<file path="config.mk">
export PLATFORM = asap7
export DESIGN_NAME = delay_chain_mem_mc
export DESIGN_NICKNAME = d
export VERILOG_FILES = /design/src/rtl/delay_chain_mem_mc_pkg.sv /design/src/rtl/delay_chain_mem_mc_ram.sv /design/src/rtl/delay_chain_mem_mc.sv
export SDC_FILE = /design/constraint.sdc
export NUM_CORES = 2
export LEC_CHECK = 0
export ABC_AREA = 1
export BUFFER_PORTS_ARGS = -buffer_cell BUFx2_ASAP7_75t_R
export CAP_MARGIN = 40
export CORE_ASPECT_RATIO = 1.25
export CORE_UTILIZATION = 25
export CORNER = BC
export CTS_BUF_LIST = BUFx4_ASAP7_75t_R BUFx8_ASAP7_75t_R BUFx16f_ASAP7_75t_R
export CTS_CLUSTER_DIAMETER = 20
export DETAILED_ROUTE_END_ITERATION = 10
export PLACE_DENSITY = 0.44
export SLEW_MARGIN = 0
export SYNTH_ARGS = -nofsm -noshare
export SYNTH_HDL_FRONTEND = slang
export SYNTH_SLANG_ARGS = --single-unit
export TNS_END_PERCENT = 5
</file>
<file path="constraint.sdc">
# times in ps, capacitances in fF
create_clock -name i_clk -period 415 [get_ports i_clk]
set_clock_uncertainty 5 [all_clocks]
set_input_delay 83 -clock i_clk [delete_from_list [all_inputs] [get_ports i_clk]]
set_output_delay 83 -clock i_clk [all_outputs]
set_load 2 [all_outputs]
</file>
<file path="src/rtl/delay_chain_mem_mc_pkg.sv">
// Shared types and helpers for the multi-channel RAM-backed delay line.
// All lanes share one ring, so its geometry lives here.
package delay_chain_pkg;

  localparam int MAX_LEN = 64;
  localparam int LW      = $clog2(MAX_LEN + 1);
  localparam int ADDR_W  = $clog2(MAX_LEN);

  typedef struct packed {
    logic [ADDR_W-1:0] ptr;
    logic [LW-1:0]     fill;
  } ring_t;

  typedef enum logic [1:0] {
    ST_IDLE    = 2'd0,
    ST_FILLING = 2'd1,
    ST_FULL    = 2'd2
  } fill_state_e;

  function automatic logic [LW-1:0] clamp_len(input logic [LW-1:0] length,
                                              input logic [LW-1:0] max_len);
    if (length > max_len) begin
      return max_len;
    end else begin
      return length;
    end
  endfunction

endpackage

</file>
<file path="src/rtl/delay_chain_mem_mc_ram.sv">
// Single-port read-first RAM: the read port shows the old word at i_addr
// during the cycle in which that word is overwritten.
module SpRamRf #(
  parameter int DW    = 32,
  parameter int DEPTH = 64,
  parameter int AW    = $clog2(DEPTH)
) (
  input  logic          i_clk,
  input  logic          i_we,
  input  logic [AW-1:0] i_addr,
  input  logic [DW-1:0] i_wdata,
  output logic [DW-1:0] o_rdata
);

  logic [DW-1:0] r_mem [DEPTH];

  // Storage write; no reset, fill gating upstream hides stale contents.
  always_ff @(posedge i_clk) begin
    if (i_we) begin
      r_mem[i_addr] <= i_wdata;
    end
  end

  assign o_rdata = r_mem[i_addr];

endmodule

</file>
<file path="src/rtl/delay_chain_mem_mc.sv">
// Run-time-length multi-lane delay line over a read-first RAM ring, with a
// fill-gated output hold register and a combinational bypass for length 0.
module delay_chain_mem_mc
  import delay_chain_pkg::*;
#(
  parameter int DW = 8,
  parameter int CH = 4
) (
  input  logic             i_clk,
  input  logic             i_rst,
  input  logic             i_en,
  input  logic             i_flush,
  input  logic [LW-1:0]    i_length,
  input  logic [CH*DW-1:0] i_din,
  output logic [CH*DW-1:0] o_dout,
  output logic             o_dout_valid,
  output logic [LW-1:0]    o_cur_len,
  output logic [LW-1:0]    o_fill_level
);

  localparam int WW = CH * DW;

  logic [LW-1:0]     r_len;
  logic [LW-1:0]     w_len_nxt;
  logic [LW-1:0]     w_len_eff;
  ring_t             r_ring;
  ring_t             w_ring_nxt;
  logic [WW-1:0]     r_dout;
  logic [WW-1:0]     w_dout_nxt;
  logic [WW-1:0]     w_rdata;
  logic              r_valid;
  logic              w_valid_nxt;
  logic              w_we;
  logic [ADDR_W-1:0] w_addr;
  fill_state_e       w_state;

  assign w_len_eff = clamp_len(i_length, LW'(MAX_LEN));

  SpRamRf #(
    .DW    (WW),
    .DEPTH (MAX_LEN)
  ) u_ram (
    .i_clk   (i_clk),
    .i_we    (w_we),
    .i_addr  (w_addr),
    .i_wdata (i_din),
    .o_rdata (w_rdata)
  );

  // Line state decoded from how many samples the ring holds.
  always_comb begin
    if ((r_len != '0) && (r_ring.fill == r_len)) begin
      w_state = ST_FULL;
    end else if (r_ring.fill == '0) begin
      w_state = ST_IDLE;
    end else begin
      w_state = ST_FILLING;
    end
  end

  // Next-state: flush beats a length restart, which beats a normal sample.
  always_comb begin
    w_len_nxt   = r_len;
    w_ring_nxt  = r_ring;
    w_dout_nxt  = r_dout;
    w_valid_nxt = r_valid;
    w_we        = 1'b0;
    w_addr      = r_ring.ptr;
    if (i_flush) begin
      w_ring_nxt.ptr  = '0;
      w_ring_nxt.fill = '0;
      w_dout_nxt      = '0;
      w_valid_nxt     = 1'b0;
    end else if (i_en && (w_len_eff != r_len)) begin
      // The restart sample lands in slot 0, so the next one goes to slot 1.
      w_len_nxt       = w_len_eff;
      w_ring_nxt.ptr  = (w_len_eff > LW'(1)) ? ADDR_W'(1) : '0;
      w_ring_nxt.fill = (w_len_eff != '0) ? LW'(1) : '0;
      w_dout_nxt      = '0;
      w_valid_nxt     = 1'b0;
      w_we            = (w_len_eff != '0);
      w_addr          = '0;
    end else if (i_en && (r_len != '0)) begin
      w_we           = 1'b1;
      w_ring_nxt.ptr = (r_ring.ptr == ADDR_W'(r_len - LW'(1))) ? '0 : r_ring.ptr + ADDR_W'(1);
      if (w_state == ST_FULL) begin
        w_dout_nxt  = w_rdata;
        w_valid_nxt = 1'b1;
      end else begin
        w_dout_nxt      = '0;
        w_valid_nxt     = 1'b0;
        w_ring_nxt.fill = r_ring.fill + LW'(1);
      end
    end else begin
      w_we = 1'b0;
    end
  end

  // Control and output hold registers.
  always_ff @(posedge i_clk or posedge i_rst) begin
    if (i_rst) begin
      r_len   <= '0;
      r_ring  <= '0;
      r_dout  <= '0;
      r_valid <= 1'b0;
    end else begin
      r_len   <= w_len_nxt;
      r_ring  <= w_ring_nxt;
      r_dout  <= w_dout_nxt;
      r_valid <= w_valid_nxt;
    end
  end

  assign o_dout       = (r_len == '0) ? i_din : r_dout;
  assign o_dout_valid = (r_len == '0) ? i_en  : r_valid;
  assign o_cur_len    = r_len;
  assign o_fill_level = r_ring.fill;

endmodule
</file>
==> results.txt <==
status - finished, violations left
failing checks - negative setup slack
clk sinks - 2101
DRC - 0
Yosys reg bits - 2101
yosys warns - 1
Gate power share - 0.187
Cell Pwr Density - 10100 mW/mm^2
min Tclk post-route - 442 ps
post-DR wirelength/cell - 3.65 um
initial core utilization - 0.251
critical path class - flip-flop to primary output
num rows - 326
Max clock buf depth - 4
hold path cells - 3
Clk Latency, worst-skew pair - 106 ps
Final Max Slew Viols - 0
fmax - 2260 MHz
fin crit share - 1.06
CP Capture Type - primary output
max-cap viol count - 0
critical-path cell list - AND3x4, NAND2x2, OR4x2, BUFx3, BUFx6f, BUFx12f, AO21x2, BUFx2
peak supply drop - 5.24 mV
Placed Cells incl. Taps - 14100
Final GP Congestion - 0.587
ranking of synthesized cells by area - DFFHQNx1 (38%), NOR2x1 (15%), AO21x1 (9.6%)
total routed wirelength - 52.3 mm
Reg clk slew, reported paths - 15 ps
Fin. Hold Viols - 0
Vias/cell - 7.68
RSZ-0062 raised after global routing - yes
final setup violation count - 28
Crit path largest cell delay - 48 ps
CTS tree - built
wl on M2 - 21.0 mm
largest net degree at the start of global routing - 54
reg2reg setup slack - -0.7 ps
Fin Hold WS - 25.7 ps
all-layer global routing usage - 0.0929
fillers - 28300
clock root buffer - BUFx16f
total congestion overflow - 0
HPWL after DPL - 38.5 mm
Setup WS pre-CTS - -44.9 ps
actual slew at the worst max-slew pin - 221 ps
most common cell after layout, fill and taps aside - NOR2x1
first-pass GRT wire length - 70.5 mm
slowest CP cell - DFFASRHQNx1
Synth top area share - 0.383
DR WL M4 - 2.31 mm
Via Count - 110000
post-synth top area cell - DFFHQNx1
IO Pins - 90
1st-pass router iterations - 5
Pint - 12200 uW
Setup WS post-layout - -26.5 ps
NetSw - 5130 uW
Non-Filler Instances - 14300
hold crit path type - input port to flip-flop
Netlist Area Pre-Place - 0.00156 mm^2
fin nets - 13300
htree depth - 3
crit path DAT - 354 ps
Mean Syn Cell Area - 0.122 um^2
Die W - 72.6 um
maximum fanout along the worst path - 6
startpoint types - flip-flop
die area - 0.00656 mm^2
DR iter-0 viols - 1624
cts bufs inserted - 116
fraction of layout cells with a size suffix above 1 - 0.185
Netlist cell types - 39
cells after synthesis - 12800
M3 WL - 28.1 mm
Die H - 90.3 um
Sw Share - 0.296
worst relative slew slack - 0.309
area grow syn2layout - 10.2%
ant diodes - 0
clock power share - 0.351
sequential share of power - 0.462
antenna-violating nets left - 0
commonest cells after routing, fill and taps aside - NOR2x1 (2745), DFFHQNx1 (2048), AO21x1 (1698), NAND2x1 (1219), INVx1 (1215)
# port buffers - 89
Core Area - 0.00621 mm^2
vias in the first global route - 93900
Worst R2R Path Depth - 19
Seq/Total Area, Yosys - 0.396
leakage dissipation - 1.24 uW
Req. time, crit path - 327 ps
## per-stage QoR
stage | setup TNS (ps) | area [um^2] | utilization | power, uW
5_1_grt | -1091 | 1720 | 0.277 | 17700
3_5_place_dp | -19890 | 1660 | 0.268 | 11500
3_3_place_gp | -21203 | 1660 | 0.268 | 11500
4_1_cts | -1348 | 1720 | 0.276 | 17400
6_report | -413 | 1720 | 0.277 | 17300
2_1_floorplan | 0 | 1560 | - | 10700
## final cells by class
| class | instances | area [um^2] | area share |
|---|---|---|---|
| repair buffers | 1416 | 160 | 0.0931 |
| well taps | 980 | 28.6 | 0.0166 |
| flip-flops and latches | 2101 | 617 | 0.359 |
| clock buffers | 169 | 45.5 | 0.0265 |
| inverters | 1227 | 53.9 | 0.0314 |
| multi-input cells | 8353 | 808 | 0.470 |
| tie cells | 53 | 2.32 | 0.00135 |
| clock inverters | 39 | 3.30 | 0.00192 |
## power groups by stage
stage	combinational [uW]	clock, uW	sequential [uW]
final	3230	6080	8000
after global routing	3380	6360	7990
after CTS	3250	6160	8010
after detailed placement	3190	0	8270
after global placement	3190	0	8270
after floorplan	2430	0	8260
## path summary, 6_finish.rpt
check / from / end
max: o_cur_len[1]$_DFFE_PP0P_ / o_dout[21]
min reg2reg: u_ram.r_mem[38][4]$_DFFE_PP_ / u_ram.r_mem[38][4]$_DFFE_PP_
min in group asynchronous: i_rst / r_ring[8]$_DFFE_PP0P_
max in group asynchronous: i_rst / r_dout[15]$_DFFE_PP0P_
min: i_din[2] / u_ram.r_mem[45][2]$_DFFE_PP_
max reg2reg: o_cur_len[1]$_DFFE_PP0P_ / r_dout[1]$_DFFE_PP0P_
## flip-flops by register name, indices dropped and copies added (netlist names)
name and flops:
r_valid 1, o_cur_len 7, o_fill_level 7, r_ring 6
u_ram.r_mem 2048, r_dout 32
## layer usage
| layer | up-vias | part of all wire | track usage |
|---|---|---|---|
| M2 | 64900 | 0.40 | 0.208 |
| M1 | 41300 | - | - |
| M5 | 2 | 0.016 | 0.0106 |
| M3 | 3571 | 0.54 | 0.214 |
| M4 | 356 | 0.044 | 0.0116 |
| M7 | - | 0 | 0 |
| M6 | 0 | 0.00082 | 0 |
## synthesized netlist by cell type
| cell | instances |
|---|---|
| AND5x1 | 2 |
| AND3x1 | 43 |
| NOR2x2 | 3 |
| XOR2x2 | 11 |
| OR4x1 | 1 |
| NOR3x1 | 12 |
| OR2x2 | 1 |
| AOI22x1 | 3 |
| BUFx6f | 16 |
| INVx4 | 1 |
| INVx2 | 7 |
| AND4x1 | 4 |
| NAND2x1 | 1221 |
| OAI21x1 | 1184 |
| DFFHQNx1 | 2048 |
| AOI221x1 | 10 |
| INVx1 | 1219 |
| AOI211x1 | 70 |
| NOR2x1 | 2750 |
| BUFx4 | 2 |
| AND2x2 | 116 |
| AO21x1 | 1719 |
| OA21x2 | 618 |
| BUFx2 | 909 |
| OR3x1 | 1 |
| OAI22x1 | 10 |
| XOR2x1 | 1 |
| AO22x1 | 2 |
| BUFx4f | 7 |
| AO32x1 | 4 |
| NAND2x2 | 49 |
| AOI21x1 | 430 |
| NAND3x1 | 79 |
| TIEHIx1 | 1 |
| BUFx3 | 133 |
| XNOR2x2 | 8 |
| DFFASRHQNx1 | 53 |
| BUFx5 | 4 |
| AO221x1 | 1 |
## logic make-up (layout without fill, tap and decap cells)
kind of cell | count (synthesis) | after routing | share of synthesized area
AND/OR/NAND/NOR | 4282 | 4282 | 0.247
XOR/XNOR | 20 | 20 | 0.00207
flip-flops | 2101 | 2101 | 0.396
buffers and inverters | 2298 | 2851 | 0.0869
other | 1 | 53 | 0.0000281
AO/OA/AOI/OAI | 4051 | 4051 | 0.269
## critical path: cells and delay by family, from the launching register on
kind | cells | cell delay [ps]
buffers and inverters | 4 | 75
and+or+nand+nor | 3 | 70
DFF | 1 | 48
AOI/OAI and AO/OA | 1 | 33
## repair_timing
action | CTS | global route
gates cloned | 3 | 0
resized for setup | 69 | 10
hold endpoints to repair | 30 | 0
pin swaps | 3 | 2
hold buffers | 20 | 0
endpoints found under the setup margin | 36 | 46
setup buffers | 7 | 4
No activity file was read; power rests on OpenSTA's default activity.
